<file path="config.mk">
export PLATFORM = asap7
export DESIGN_NAME = axis_stream_fifo
export DESIGN_NICKNAME = d
export VERILOG_FILES = /design/src/rtl/axis_stream_fifo.sv
export SDC_FILE = /design/constraint.sdc
export NUM_CORES = 1
export LEC_CHECK = 0
export BUFFER_PORTS_ARGS = -buffer_cell BUFx2_ASAP7_75t_R
export CAP_MARGIN = 10
export CELL_PAD_IN_SITES_DETAIL_PLACEMENT = 1
export CELL_PAD_IN_SITES_GLOBAL_PLACEMENT = 1
export CORE_UTILIZATION = 51
export CORNER = WC
export CTS_BUF_LIST = BUFx8_ASAP7_75t_R
export DETAILED_ROUTE_END_ITERATION = 10
export GPL_TIMING_DRIVEN = 0
export PLACE_DENSITY_LB_ADDON = 0.12
export SYNTH_ARGS = -nofsm -noshare
export SYNTH_HDL_FRONTEND = slang
export SYNTH_SLANG_ARGS = --single-unit
</file>
<file path="constraint.sdc">
# times in ps, capacitances in fF
create_clock -name i_clk -period 771 [get_ports i_clk]
set_clock_uncertainty 5 [all_clocks]
set_input_delay 38.55 -clock i_clk [delete_from_list [all_inputs] [get_ports i_clk]]
set_output_delay 38.55 -clock i_clk [all_outputs]
set_load 0.5 [all_outputs]
</file>
<file path="src/rtl/axis_stream_fifo.sv">
// axis_stream_fifo
//   AXI-Stream FIFO with first-word-fall-through output. Each stored entry
//   is {tlast, tdata}. Read and write pointers wrap modulo DEPTH.
//   Define AXIS_STREAM_FIFO_PACKET_MODE_EN to hold back the output until a
//   complete packet (a word carrying tlast) is stored, or until the FIFO is
//   full. The full case stops packets longer than DEPTH from deadlocking.
//
// Parameters
//   WIDTH  tdata width in bits (1..64)
//   DEPTH  storage depth in words, a power of 2 (2..1024)
//
// Ports
//   i_clk          clock; every state change happens on its rising edge
//   i_rst          asynchronous active-high reset
//   s_axis_tvalid  upstream word valid
//   s_axis_tready  FIFO can accept a word (registered state only)
//   s_axis_tlast   upstream end-of-packet marker
//   s_axis_tdata   upstream data
//   m_axis_tvalid  head word available downstream
//   m_axis_tready  downstream accepts the head word
//   m_axis_tlast   tlast stored with the head word
//   m_axis_tdata   head word data
//   o_count        number of words stored
module axis_stream_fifo #(
  parameter int WIDTH = 16,
  parameter int DEPTH = 16
) (
  input  logic                     i_clk,
  input  logic                     i_rst,
  input  logic                     s_axis_tvalid,
  output logic                     s_axis_tready,
  input  logic                     s_axis_tlast,
  input  logic [WIDTH-1:0]         s_axis_tdata,
  output logic                     m_axis_tvalid,
  input  logic                     m_axis_tready,
  output logic                     m_axis_tlast,
  output logic [WIDTH-1:0]         m_axis_tdata,
  output logic [$clog2(DEPTH):0]   o_count
);

  localparam int          AW       = $clog2(DEPTH);
  localparam logic [AW:0] FULL_CNT = (AW+1)'(DEPTH);
  localparam logic [AW:0] ONE      = (AW+1)'(1);

  // Up/down level counter step: +1 on inc only, -1 on dec only, else hold.
  function automatic logic [AW:0] next_level(input logic [AW:0] level,
                                             input logic inc,
                                             input logic dec);
    logic [AW:0] result;
    result = level;
    if (inc && !dec)
      result = level + ONE;
    else if (dec && !inc)
      result = level - ONE;
    return result;
  endfunction

  logic [WIDTH:0]  mem [DEPTH];
  logic [AW-1:0]   wr_ptr;
  logic [AW-1:0]   rd_ptr;
  logic [AW:0]     count;
  logic            run;
  logic [WIDTH:0]  head;
  logic            push;
  logic            pop;
  logic            full;

  assign head  = mem[rd_ptr];
  assign full  = (count == FULL_CNT);
  assign push  = s_axis_tvalid & s_axis_tready;
  assign pop   = m_axis_tvalid & m_axis_tready;

  // run is cleared by reset and set on the first edge after release. This
  // keeps tready low for the whole reset and for the rest of that cycle.
  assign s_axis_tready = run & ~full;

`ifdef AXIS_STREAM_FIFO_PACKET_MODE_EN
  logic [AW:0] pkt_cnt;

  // Release the head once a whole packet is stored. A full FIFO with no
  // tlast inside is released as well, because it could never complete.
  assign m_axis_tvalid = (count != '0) & ((pkt_cnt != '0) | full);

  always_ff @(posedge i_clk or posedge i_rst) begin
    if (i_rst)
      pkt_cnt <= '0;
    else
      pkt_cnt <= next_level(pkt_cnt, push & s_axis_tlast, pop & head[WIDTH]);
  end
`else
  assign m_axis_tvalid = (count != '0);
`endif

  assign m_axis_tlast = m_axis_tvalid & head[WIDTH];
  assign m_axis_tdata = head[WIDTH-1:0];
  assign o_count      = count;

  // Storage array; the contents survive reset because the pointers are
  // cleared, so old words can never become visible again.
  always_ff @(posedge i_clk) begin
    if (push)
      mem[wr_ptr] <= {s_axis_tlast, s_axis_tdata};
  end

  // Pointers and level. The AW-bit pointers wrap modulo DEPTH by themselves.
  always_ff @(posedge i_clk or posedge i_rst) begin
    if (i_rst) begin
      wr_ptr <= '0;
      rd_ptr <= '0;
      count  <= '0;
      run    <= 1'b0;
    end else begin
      run <= 1'b1;
      if (push)
        wr_ptr <= wr_ptr + 1'b1;
      if (pop)
        rd_ptr <= rd_ptr + 1'b1;
      count <= next_level(count, push, pop);
    end
  end

endmodule
</file>
## Word level (Yosys, flattened, before mapping)

Memories as Yosys holds them, arrays and structs flattened.
Index checks and enable logic that the tools add are counted.

| storage, ports and cells | value |
|---|---|
| flip-flop bits (word level) | 14 |
| bits in writable memories | 272 |
| input port bits | 21 |
| output and inout bits | 24 |
| logic and storage cells | 25 |
| memories | 1 |

| cells by class | value |
|---|---|
| add/subtract/negate cells | 4 |
| equal/unequal tests | 1 |
| mux-type cells | 4 |
| bitwise operators | 5 |
| reduce and logical (&&, ||, !) cells | 6 |

Memory list:

| name | words | bits a word | rd ports | clocked after memory_dff | wr ports | RTL line | source |
|---|---|---|---|---|---|---|---|
| mem | 16 | 17 | 1 | 0 | 1 | 58 | `logic [WIDTH:0] mem [DEPTH];` |

Operators with widths:

| operator | count |
|---|---|
| 5-bit 2-to-1 mux | 2 |
| 4-bit by 1-bit adder with 4-bit output (second input constant) | 2 |
| 5-bit by 1-bit adder with 5-bit output (second input constant) | 1 |
| 5-bit equality test (second input constant) | 1 |
| 5-bit nonzero test | 1 |
| 5-bit by 1-bit subtractor with 5-bit output (second input constant) | 1 |
| 1-bit AND | 4 |
| 1-bit logical AND | 2 |
| 1-bit zero test | 2 |
| 1-bit 2-to-1 mux | 2 |
| 2-bit nonzero test | 1 |
| 1-bit NOT | 1 |

## Depth between registers and ports, before layout

Gate-level depths: netlist (run 1).

| depth | value |
|---|---|
| depth in word-level cells | 8 |
| gate-level depth with buffers | 10 |
| depth with buffers taken out | 10 |

## Worst setup path after synthesis (run 1)

OpenSTA, ideal clock, no wires.

| timing path | value |
|---|---|
| kind | reg-to-reg |
| start | reg count[1] (netlist: o_count[1]) |
| end | reg count[3] (netlist: o_count[3]) |
| library setup time | 34.2 ps |
| arrival time | 548.1 ps |
| required time | 731.8 ps |
| setup slack | 183.7 ps |
| stages on the path, launching flop included | 11 |
| path buffers | 0 |
| period minus slack after synthesis | 587.3 ps |
| cell sequence | DFFASRHQNx1 > AND4x2 > AOI211x1 > NAND2x2 > INVx5 > FAx1 > FAx1 > INVx1 > OR3x1 > OA21x2 > XNOR2x2 |

| on the way | value |
|---|---|
| cells in the longest elaborated chain, start to end | 7 |
| elaborated cells on any way between the ends | 15 |
| those cells by class | 2 x add/sub; 1 x eq/ne; 2 x mux; 4 x bitwise; 6 x reduce/logical |

Ends and longest elaborated chain:

| item | RTL line | source |
|---|---|---|
| start: declaration | 61 | `logic [AW:0] count;` |
| start signal: assignment | 118 | `count <= next_level(count, push, pop);` |
| branches (longest 7 deep; another with 5-bit by 1-bit subtractor with 5-bit output) | -- |  |

Parallel ways; which one is timed is not known. The select of a mux whose other input is x is not followed.
A chain may end at the register's enable or synchronous reset.

## Worst setup path in the final report (run 1)

| timing path | value |
|---|---|
| start | reg rd_ptr[1] |
| end | out m_axis_tdata[15] |

| on the way | value |
|---|---|
| cells in the longest elaborated chain, start to end | 1 |

Ends and longest elaborated chain:

| item | RTL line | source |
|---|---|---|
| start: declaration | 60 | `logic [AW-1:0] rd_ptr;` |
| start signal: assignment | 117 | `rd_ptr <= rd_ptr + 1'b1;` |
| memory 16 x 17 bit | -- |  |
| end: declaration | 37 | `output logic [WIDTH-1:0] m_axis_tdata,` |

No other way between the ends.

==> results by group, run 1 <==
Yosys
  – Area share of xor/xnor cells in the synthesized design: 0.00730
  – Number of warnings reported in the yosys synthesis log: 1
  – Ranking of synthesized cells by area: DFFHQNx1_ASAP7_75t_R 40%, NAND2x1_ASAP7_75t_R 13%, OA211x2_ASAP7_75t_R 7.0%
  – Most repeated cell in the gate-level netlist after synthesis: NAND2x1_ASAP7_75t_R
  – Synthesized flop and latch total: about 290
  – Area leader, netlist: DFFHQNx1_ASAP7_75t_R
  – Register area share after synthesis: 0.424
  – Synthesized-area fraction occupied by and/or/nand/nor cells: 0.222
  – Ranking of synthesized cells by instance count: 295 x NAND2x1_ASAP7_75t_R, 272 x DFFHQNx1_ASAP7_75t_R, 151 x AO21x1_ASAP7_75t_R, 139 x INVx1_ASAP7_75t_R, 120 x OA211x2_ASAP7_75t_R
  – FFs w/ async S/R, synth: 0.0490
  – Syn Area/Cell: 0.127 µm²
  – Fraction of the mapped netlist area in adder cells: 0.00204
  – Fraction of the mapped netlist area in compound gates: 0.253
  – Total standard cell area after synthesis: 200 µm²
  – Cells after synthesis: approximately 1.6k
  – Library cells used by synthesis: 30
  – Fraction of synthesized cell area taken by the top area cell type: 0.397
  – Primary flip-flop cell chosen by synthesis mapping: DFFHQNx1_ASAP7_75t_R
  – Main combinational cell family by area after synthesis: compound AO/OA/AOI/OAI gates

Clock tree
  – Clock transition at the registers of the reported paths: 24 ps
  – Number of buffers inserted by hold repair at cts: 37
  – Number of clock sinks: 286
  – CTS root buffer: BUFx8_ASAP7_75t_R
  – Post-CTS Setup Inserts: 0
  – Number of buffers inserted during clock tree synthesis: 38
  – Number of instances resized during post-cts repair: 0
  – Clock tree from TritonCTS: built
  – Clk buf depth: 3
  – Number of H-tree branching levels: 2
  – Clk Latency, worst-skew pair: about 120 ps

Power
  – Switch share: 0.334
  – Total leakage power: 2.43 µW
  – Logic pwr share: 0.444
  – Power Total: a little under 2000 µW
  – Internal Pwr Total: about 1300 µW
  – Share of total power in the clock network: 0.154
  – PD cells: approximately 9000 nW/µm²
  – Switch Pwr: 662 µW
  – Relative contribution of sequential cells to total power: 0.402
  – IR drop worst, VDD: 2.61 mV

Floorplanning
  – Width of the chip: 21.8 µm
  – Core Rows: 72
  – Starting utilization of the core area: 0.521
  – Area of the core: 383 µm²
  – DIE AREA: 475 µm²
  – Die height: 21.8 µm
  – Count of boundary I/O pins: 45

Setup path
  – CP startpoint kind: flop
  – Delay-heaviest family, CP: buffers and inverters
  – Required time reported for the critical path endpoint: 727 ps
  – Highest fanout seen on the critical path: 10
  – Data arrival time of the critical path: slightly above 600 ps
  – CP max stage cell: DFFASRHQNx1_ASAP7_75t_R
  – Crit path cell chain: BUFx2 > INVx1 > BUFx2 > OA211x2 > OA21x2 > AO21x1 > AO21x1 > BUFx2
  – Cell mode on critical path: BUFx2_ASAP7_75t_R
  – WS Path Type: reg -> out
  – Slowest cell delay on critical path: 81 ps
  – Critical path endpoint category: output pin
  – Buffers & Inverters on Critical Path: 4

Detailed routing
  – Iter 0 DRT Violations: around 220
  – Wire length per cell: 2.83 µm
  – Post-DRT Antenna Nets: 0
  – Drt via density: 7.86
  – Number of search-and-repair iterations in the first detailed-routing pass: 5
  – Drc violations: 0
  – Sum of routed wire length over all layers: between 5000 and 6000 µm
  – Total vias in the final route: 14.8k

Timing
  – Unrepaired setup endpoints after global routing: no
  – Final hold violation count: 0
  – Final-layout worst hold slack: 4.94 ps
  – # setup viols final: 0
  – Pins Over Slew Limit: 0
  – Max_slew headroom: 0.325
  – Final period utilization: 0.859
  – Min cycle time layout: 662 ps
  – Fmax: 1.51 GHz
  – Worst-margin pin slew: roughly 220 ps
  – Sum of negative setup slack: 0 ps

GRT
  – Remaining global-route overflow: 0
  – Vias in the first global route: 13.8k
  – First-pass GRT wire length: 7870 µm
  – Largest net degree at the start of global routing: 15
  – Aggregate global-route resource usage: 0.134

Layout
  – Fraction of final layout cells sized beyond drive strength 1: 0.313
  – Net count, final: roughly 1.7k
  – Area Growth Syn to Fin: 10.3%
  – Antenna diode count: 0

Placed design
  – Detailed-placement wirelength estimate: 3800 µm
  – Final GP Congestion: slightly below 0.6
  – Count of input and output buffers: 43

Outcome
  – Result of the run: completed

Flow run
  – Maximum capacitance violations: 0

Min path
  – Class of the tightest hold or removal check: in -> reg
-- metal layers --
layer	track usage	vias to the layer above	wire, µm
M4	0.0216	88	438
M5	0.0209	0	89
M2	0.311	8453	2070
M6	0	0	0
M1	-	5458	-
M7	0	-	0
M3	0.291	761	2710
-- layout by cell type (no fill, tap or decap) --
cell type                  n
OA211x2_ASAP7_75t_R      120
INVx2_ASAP7_75t_R          3
XNOR2x2_ASAP7_75t_R        7
BUFx2_ASAP7_75t_R        178
DFFASRHQNx1_ASAP7_75t_R   14
OR3x1_ASAP7_75t_R         41
BUFx6f_ASAP7_75t_R         7
OR2x2_ASAP7_75t_R         16
AND3x1_ASAP7_75t_R        28
AND4x1_ASAP7_75t_R        36
INVx3_ASAP7_75t_R          2
AND4x2_ASAP7_75t_R         1
NAND2x1_ASAP7_75t_R      295
BUFx4f_ASAP7_75t_R         7
NAND2x2_ASAP7_75t_R        1
XOR2x2_ASAP7_75t_R         1
INVx5_ASAP7_75t_R          1
NOR2x1_ASAP7_75t_R        70
XNOR2x1_ASAP7_75t_R        1
DFFHQNx1_ASAP7_75t_R     272
FAx1_ASAP7_75t_R           2
AO21x1_ASAP7_75t_R       151
AOI211x1_ASAP7_75t_R       1
TIEHIx1_ASAP7_75t_R       15
BUFx3_ASAP7_75t_R         35
OAI21x1_ASAP7_75t_R      103
AO32x1_ASAP7_75t_R         1
OA21x2_ASAP7_75t_R       108
AND2x2_ASAP7_75t_R         4
BUFx8_ASAP7_75t_R         51
INVx1_ASAP7_75t_R        154
OR4x1_ASAP7_75t_R          7
-- worst reg2reg max path: cells and delay by family (launching register included) --
kind	cells	stage delay, ps
adder cells (fa/ha/maj)	2	134
XOR/XNOR	1	34
buffers and inverters	2	43
flip-flops	1	116
AND/OR/NAND/NOR	3	172
AO/OA/AOI/OAI	2	113
-- state kept, by name, indices dropped and copies added, names as in the netlist --
| register | count |
|---|---|
| mem | 272 |
| o_count | 5 |
| rd_ptr | 4 |
| run | 1 |
| wr_ptr | 4 |
-- cells by family (layout without fill, tap and decap cells) --
| logic type | count (synthesis) | after routing |
|---|---|---|
| simple gates | 499 | 499 |
| xor+xnor | 9 | 9 |
| flops | 286 | 286 |
| fa+ha+maj | 2 | 2 |
| buf+inv | 287 | 438 |
| other cells | 1 | 15 |
| compound gates | 484 | 484 |
-- power by group through the flow --
stage	logic (µW)	clock network, µW	registers (µW)
4_1_cts	878	307	796
2_1_floorplan	716	0	792
5_1_grt	922	319	806
6_report	879	306	795
3_5_place_dp	870	0	807
3_3_place_gp	857	0	804
-- final cells by class --
| type | instances | area [µm²] |
|---|---|---|
| Sequential cell | 286 | 84.6 |
| Tap cell | 144 | 4.20 |
| Clock inverter | 18 | 0.860 |
| Tie cell | 15 | 0.656 |
| Inverter | 142 | 6.30 |
| Fill cell | 2749 | 163 |
| Buffer | 145 | 11.9 |
| Timing Repair Buffer | 82 | 5.98 |
| Clock buffer | 51 | 8.92 |
| Multi-Input combinational cell | 994 | 96.8 |
-- path summary, 6_finish.rpt --
path	start	endpoint	slack, ps	cells past startpoint
min in group asynchronous	i_rst	rd_ptr[1]	24	4
min reg2reg	mem[6][5]	mem[6][5]	70	1
max in group asynchronous	i_rst	o_count[2]	691	4
max	rd_ptr[1]	m_axis_tdata[15]	109	8
max reg2reg	o_count[1]	o_count[3]	128	10
min	s_axis_tdata[15]	mem[9][15]	5	4
-- per-stage QoR --
stage / instance area [µm²] / utilization / worst slack, ps / std cells
floorplan: 200 / - / 184 / 1582
global placement: 208 / 0.542 / 150 / 1769
detailed placement: 208 / 0.542 / 137 / 1769
CTS: 220 / 0.574 / 106 / 1875
global route: 220 / 0.575 / 83.9 / 1877
finish: 220 / 0.575 / 109 / 1877
Note: power is estimated with default switching activity, not from simulation.
==> run 2: changes to the inputs <==
--- a/config.mk
+++ b/config.mk
@@ -13,8 +13,7 @@
 export CORNER = WC
 export CTS_BUF_LIST = BUFx8_ASAP7_75t_R
 export DETAILED_ROUTE_END_ITERATION = 10
-export GPL_TIMING_DRIVEN = 0
-export PLACE_DENSITY_LB_ADDON = 0.12
+export PLACE_DENSITY_LB_ADDON = 0.1
 export SYNTH_ARGS = -nofsm -noshare
 export SYNTH_HDL_FRONTEND = slang
 export SYNTH_SLANG_ARGS = --single-unit
==> run 2 against run 1 <==
Count of clock-buffer cells in the layout increased by 1; cell area is 4.8% lower; sequential share of layout area rose by 1.9 points; utilization is 2.7 points lower; first-iteration DRC count rose by 17%; clock power is essentially flat; hold slack improved by 9.3 ps; via count decreased by 9.5%; global-route usage fell by 2.5 points; wire length shrank 19%.
==> results by group, run 2 (synthesized netlist as in run 1, its figures left out) <==
Outcome
  – Result of the run: completed

Timing
  – Min setup slack post-route: 14.0 ps (-94.9 ps)
  – Fmax: 1.32 GHz (-13%)
  – Sum of negative setup slack: 0 ps (unchanged)
  – Final hold violation count: 0 (unchanged)
  – Pins Over Slew Limit: 0 (unchanged)
  – Worst-margin pin slew: 313 ps (+96.8 ps)
  – # setup viols final: 0 (unchanged)
  – Min cycle time layout: 757 ps (+94.9 ps)
  – Final period utilization: 0.982 (+0.123)
  – Max_slew headroom: 0.0226 (-0.302)
  – Unrepaired setup endpoints after global routing: no

Setup path
  – Slowest cell delay on critical path: 146 ps (+65 ps)
  – CP startpoint kind: flop
  – Register-to-register path setup slack: 133 ps (+5 ps)
  – R2r endpoint: mem[1][11]
  – Critical path endpoint category: output pin
  – WS Path Type: reg -> out
  – Reg2reg path depth: 7 (-3)
  – Buffers & Inverters on Critical Path: 2 (-2)
  – Crit path cell chain: BUFx6f > OA211x2 > OR3x1 > AND3x1 > AO21x1 > BUFx2
  – Data arrival time of the critical path: 713 ps (+95 ps)
  – Delay-heaviest family, CP: compound AO/OA/AOI/OAI gates
  – CP max stage cell: DFFASRHQNx1_ASAP7_75t_R
  – Highest fanout seen on the critical path: 107 (+97)
  – Launching point of the worst reg2reg path: o_count[1]
  – Required time reported for the critical path endpoint: 727 ps (about the same)

Layout
  – Final Instance Count excl. Fillers: 1739 (-7.4%)
  – Fill count: 2692 (-2.1%)
  – Commonest non-fill, non-tap cells in the layout: 295 x NAND2x1_ASAP7_75t_R, 272 x DFFHQNx1_ASAP7_75t_R, 151 x AO21x1_ASAP7_75t_R
  – Area of all sequential standard cells: 84.6 µm² (unchanged)
  – Area Growth Syn to Fin: 5.05%
  – Fraction of final layout cells sized beyond drive strength 1: 0.259 (-0.0538)
  – Biggest register: mem
  – Most common cell after layout, fill and taps aside: NAND2x1_ASAP7_75t_R
  – Net count, final: 1592 (-7.8%)
  – Area of the multi-input gates: 96.8 µm² (unchanged)
  – Max reg flops: 272 (unchanged)
  – Antenna diode count: 0 (unchanged)

Floorplanning
  – Width of the chip: 21.8 µm (unchanged)
  – Count of boundary I/O pins: 45 (unchanged)
  – Core Rows: 72 (unchanged)
  – Area of the core: 383 µm² (unchanged)
  – Die height: 21.8 µm (unchanged)
  – DIE AREA: 475 µm² (unchanged)
  – Starting utilization of the core area: 0.521 (unchanged)

Detailed routing
  – Post-DRT Antenna Nets: 0 (unchanged)
  – Iter 0 DRT Violations: 256 (+17%)
  – Drt via density: 7.68 (-2.3%)
  – Number of search-and-repair iterations in the first detailed-routing pass: 4 (-1)
  – Wire length per cell: 2.47 µm (-13%)
  – Drc violations: 0 (unchanged)
  – Total vias in the final route: 13.4k (-9.5%)
  – Sum of routed wire length over all layers: 4300 µm (-19%)

Power
  – IR drop worst, VDD: 3.17 mV (+22%)
  – Share of total power in the clock network: 0.160 (+0.006)
  – Switch Pwr: 619 µW (-6.5%)
  – Internal Pwr Total: 1300 µW (-1.1%)
  – Total leakage power: 2.22 µW (-8.7%)
  – Switch share: 0.322 (-0.0124)
  – Relative contribution of sequential cells to total power: 0.417 (+0.015)
  – PD cells: 9170 nW/µm² (+1.9%)
  – Logic pwr share: 0.423 (-0.021)

Clock tree
  – Number of buffers inserted during clock tree synthesis: 38 (unchanged)
  – Number of clock sinks: 286 (unchanged)
  – CTS root buffer: BUFx8_ASAP7_75t_R
  – Clk buf depth: 3 (unchanged)
  – Post-CTS Setup Inserts: 0 (unchanged)
  – Clock tree from TritonCTS: built
  – Clk Latency, worst-skew pair: 118 ps (about the same)
  – Clock transition at the registers of the reported paths: 22 ps (about the same)
  – Number of H-tree branching levels: 2 (unchanged)

Min path
  – HP Start: s_axis_tdata[9]
  – Endpoint with the worst hold slack: mem[0][9]
  – Worst hold path cell count: 3 (-1)
  – Class of the tightest hold or removal check: in -> reg

Placed design
  – Count of input and output buffers: 44 (+2.3%)
  – Detailed-placement wirelength estimate: 2510 µm (-34%)
  – Dpl ws: 145 ps (+7.45 ps)
  – Placed instance count: 1654 (-6.5%)
  – Final GP Congestion: 0.536 (-8.7%)

GRT
  – Vias in the first global route: 12.5k (-9.9%)
  – Largest net degree at the start of global routing: 108 (+93)
  – Aggregate global-route resource usage: 0.109 (-0.0250)
  – Remaining global-route overflow: 0 (unchanged)
  – First-pass GRT wire length: 6630 µm (-16%)

Flow run
  – Maximum capacitance violations: 0 (unchanged)
## run 2: per-layer routing
layer / vias to the layer above / track usage / wire (µm)
M2: 7591 / 0.261 / 1790
M7: - / 0 / 0
M5: 0 / 0.0230 / 93
M3: 504 / 0.225 / 2140
M1: 5185 / - / -
M6: 0 / 0 / 0
M4: 80 / 0.0190 / 275
## run 2: worst register-to-register path, stage delays in order, from the launching register on
cell	delay [ps]
DFFASRHQNx1_ASAP7_75t_R	120
AND4x2_ASAP7_75t_R	53
AO21x1_ASAP7_75t_R	71
INVx2_ASAP7_75t_R	105
AND4x1_ASAP7_75t_R	71
BUFx3_ASAP7_75t_R	109
NAND2x1_ASAP7_75t_R	55
OAI21x1_ASAP7_75t_R	19
## run 2: power groups by stage
stage          clock [µW]  sequential [µW]  combinational [µW]
2_1_floorplan           0              792                 716
3_3_place_gp            0              811                 803
3_5_place_dp            0              814                 811
4_1_cts               311              802                 816
5_1_grt               323              813                 860
6_report              308              801                 813
## run 2: area by class of cell
cell class / count / area share
Clock buffer: 52 / 0.0434
Clock inverter: 14 / 0.00362
Inverter: 142 / 0.0302
Multi-Input combinational cell: 994 / 0.461
Sequential cell: 286 / 0.404
Tap cell: 144 / 0.0200
Tie cell: 15 / 0.00313
Timing Repair Buffer: 92 / 0.0346
## run 2: worst max-delay path by stage
stage | startpoint | end | slack [ps] | cells after the start
after global routing | rd_ptr[1] | m_axis_tdata[9] | 21 | 7
after global placement | o_count[1] | mem[1][7] | 159 | 7
final | rd_ptr[1] | m_axis_tdata[6] | 14 | 6
after CTS | rd_ptr[0] | m_axis_tlast | 46 | 6
after floorplan | o_count[1] | o_count[3] | 184 | 10
after detailed placement | o_count[1] | mem[1][13] | 145 | 7
## run 2: what timing repair did
| item | in CTS | in global routing |
|---|---|---|
| gates resized for setup | 0 | 0 |
| hold buffers | 19 | 0 |
| endpoints found under the hold margin | 251 | 0 |
## run 2: per-stage QoR
stage / util / total power (µW) / area [µm²] / hold slack, ps
floorplan: - / 1510 / 200 / 46.3
CTS: 0.547 / 1930 / 210 / 10.7
finish: 0.547 / 1920 / 210 / 14.2
global route: 0.547 / 2000 / 210 / 9.62
global placement: 0.518 / 1610 / 198 / 69.7
detailed placement: 0.518 / 1620 / 198 / 70.6
==> run 3: changes to the inputs <==
--- a/config.mk
+++ b/config.mk
@@ -5,7 +5,7 @@
 export SDC_FILE = /design/constraint.sdc
 export NUM_CORES = 1
 export LEC_CHECK = 0
-export BUFFER_PORTS_ARGS = -buffer_cell BUFx2_ASAP7_75t_R
+export BUFFER_PORTS_ARGS = -buffer_cell BUFx3_ASAP7_75t_R
 export CAP_MARGIN = 10
 export CELL_PAD_IN_SITES_DETAIL_PLACEMENT = 1
 export CELL_PAD_IN_SITES_GLOBAL_PLACEMENT = 1
==> run 3 against run 2 <==
Hold slack lost 8.3 ps; via count rose by 0.36%; sequential power decreased by 0.6%; critical path depth stayed put; sequential cell count unchanged; global-route usage rose by 0.069 points; final cell count rose by 1.0%; register-to-register slack gained 17 ps; combinational power grew 2%; die area unchanged; non-clock buffer count up 19; critical endpoint is now m_axis_tdata[14].
==> results by group, run 3 (synthesized netlist as in run 1, its figures left out) <==
Detailed routing
  – Wire length per cell: 2.45 µm (-0.70%)
  – Top Layer Used: M5
  – Total vias in the final route: 13.4k (+0.36%)
  – Length of routed wiring on M2: 1720 µm (-4.1%)
  – Number of search-and-repair iterations in the first detailed-routing pass: 4 (unchanged)
  – Post-DRT Antenna Nets: 0 (unchanged)
  – Drt via density: 7.63 (-0.67%)
  – Iter 0 DRT Violations: 237 (-7.4%)
  – M4 Routed Length: 322 µm (+17%)
  – Sum of routed wire length over all layers: 4310 µm (+0.33%)
  – Drc violations: 0 (unchanged)
  – Total M3 wirelength after detailed routing: 2180 µm (+1.9%)

Layout
  – Most common cell after layout, fill and taps aside: NAND2x1_ASAP7_75t_R
  – Commonest non-fill, non-tap cells in the layout: 295 x NAND2x1_ASAP7_75t_R, 272 x DFFHQNx1_ASAP7_75t_R, 151 x AO21x1_ASAP7_75t_R
  – Area Growth Syn to Fin: 5.98%
  – Max reg flops: 272 (unchanged)
  – Fill count: 2686 (-0.22%)
  – Antenna diode count: 0 (unchanged)
  – Final Instance Count excl. Fillers: 1757 (+1.0%)
  – Net count, final: 1611 (+1.2%)
  – Fraction of final layout cells sized beyond drive strength 1: 0.266 (+0.00703)
  – Biggest register: mem

Setup path
  – Register-to-register path setup slack: 150 ps (+17 ps)
  – Slowest cell delay on critical path: 128 ps (-18 ps)
  – Highest fanout seen on the critical path: 114 (+6.5%)
  – Crit path cell chain: BUFx6f > OA211x2 > OR3x1 > AND3x1 > AO21x1 > BUFx3
  – Critical path endpoint category: output pin
  – WS Path Type: reg -> out
  – CP startpoint kind: flop
  – Required time reported for the critical path endpoint: 727 ps (about the same)
  – Buffers & Inverters on Critical Path: 2 (unchanged)
  – CP max stage cell: OA211x2_ASAP7_75t_R
  – Data arrival time of the critical path: 657 ps (-56 ps)
  – Delay-heaviest family, CP: compound AO/OA/AOI/OAI gates

Placed design
  – Placed instance count: 1655 (+0.060%)
  – Final GP Congestion: 0.548 (+2.3%)
  – Detailed-placement wirelength estimate: 2520 µm (+0.18%)
  – Count of input and output buffers: 44 (unchanged)

Floorplanning
  – DIE AREA: 475 µm² (unchanged)
  – Starting utilization of the core area: 0.521 (unchanged)
  – Core Rows: 72 (unchanged)
  – Area of the core: 383 µm² (unchanged)
  – Die height: 21.8 µm (unchanged)
  – Width of the chip: 21.8 µm (unchanged)
  – Count of boundary I/O pins: 45 (unchanged)

Clock tree
  – Number of instances resized during post-cts repair: 0 (unchanged)
  – Clock transition at the registers of the reported paths: 22 ps (about the same)
  – Clk Latency, worst-skew pair: 119 ps (about the same)
  – Number of clock sinks: 286 (unchanged)
  – Clk buf depth: 3 (unchanged)
  – Number of buffers inserted during clock tree synthesis: 38 (unchanged)
  – Post-CTS Setup Inserts: 0 (unchanged)
  – Number of H-tree branching levels: 2 (unchanged)
  – CTS root buffer: BUFx8_ASAP7_75t_R
  – Clock tree from TritonCTS: built
  – Number of buffers inserted by hold repair at cts: 34 (+15)

Power
  – IR drop worst, VDD: 2.76 mV (-13%)
  – PD cells: 9110 nW/µm² (-0.67%)
  – Total leakage power: 2.25 µW (+1.7%)

Timing
  – Min cycle time layout: 701 ps (-56.2 ps)
  – Pins Over Slew Limit: 0 (unchanged)
  – Final period utilization: 0.909 (-0.0729)
  – Fmax: 1.43 GHz (+8.0%)
  – Unrepaired setup endpoints after global routing: no
  – Final hold violation count: 0 (unchanged)
  – Sum of negative setup slack: 0 ps (unchanged)
  – Worst-margin pin slew: 309 ps (-3.78 ps)
  – Max_slew headroom: 0.0344 (+0.0118)
  – # setup viols final: 0 (unchanged)

Min path
  – Class of the tightest hold or removal check: in -> reg

Flow run
  – Maximum capacitance violations: 0 (unchanged)

Outcome
  – Result of the run: completed

GRT
  – Remaining global-route overflow: 0 (unchanged)
  – First-pass GRT wire length: 6630 µm (about the same)
  – Vias in the first global route: 12.6k (+0.70%)
  – Largest net degree at the start of global routing: 115 (+6.5%)
  – Aggregate global-route resource usage: 0.110 (+0.000687)
[run 3: cell count changes in the layout (fill, tap and decap cells not counted)]
cell               change
BUFx3_ASAP7_75t_R     +44
BUFx2_ASAP7_75t_R     -26
INVx1_ASAP7_75t_R      +2
INVx4_ASAP7_75t_R      -2
BUFx5_ASAP7_75t_R      +1
BUFx8_ASAP7_75t_R      -1
INVx2_ASAP7_75t_R      -1
INVx6_ASAP7_75t_R      +1
[run 3: worst paths after layout]
| kind | from | to | cells after the start |
|---|---|---|---|
| worst max-delay path | rd_ptr[1] | m_axis_tdata[14] | 6 |
| worst min-delay path | s_axis_tlast | mem[8][16] | 3 |
| worst max register to register | o_count[1] | o_count[3] | 10 |
| worst min register to register | mem[6][12] | mem[6][12] | 1 |
| max in group asynchronous | i_rst | rd_ptr[3] | 4 |
| min in group asynchronous | i_rst | wr_ptr[1] | 4 |
[run 3: where the power goes]
part	total (µW)	switching [µW]	internal, µW
registers	796	129	666
logic	828	363	463
clock network	303	125	178
[run 3: worst register-to-register path: cells and delay by family (launching register included)]
family	cells	stage delay [ps]
buf+inv	2	42
compound gates	2	107
xor+xnor	1	33
flops	1	114
fa+ha+maj	2	126
simple gates	3	166
[run 3: stage by stage]
stage          instance area [µm²]   util  hold slack (ps)  worst slack [ps]  power (µW)
2_1_floorplan                  200      -             46.3               184        1510
5_1_grt                        212  0.552            0.199              44.2        2000
4_1_cts                        211  0.552            0.253              66.5        1940
3_3_place_gp                   199  0.520             69.7               164        1620
3_5_place_dp                   199  0.520             70.3               148        1640
6_report                       212  0.552             5.89              70.2        1930
[run 3: final cells by class]
type | instances | area, µm² | area share
Multi-Input combinational cell | 994 | 96.8 | 0.457
Tap cell | 144 | 4.20 | 0.0198
Sequential cell | 286 | 84.6 | 0.400
Tie cell | 15 | 0.656 | 0.00310
Timing Repair Buffer | 111 | 9.33 | 0.0441
Clock buffer | 51 | 8.92 | 0.0422
Inverter | 142 | 6.34 | 0.0300
Clock inverter | 14 | 0.729 | 0.00345
[run 3: layer usage]
metal,track usage,vias up
M4,0.0241,88
M6,0,0
M1,-,5222
M3,0.232,523
M5,0.0202,0
M7,0,-
M2,0.254,7575
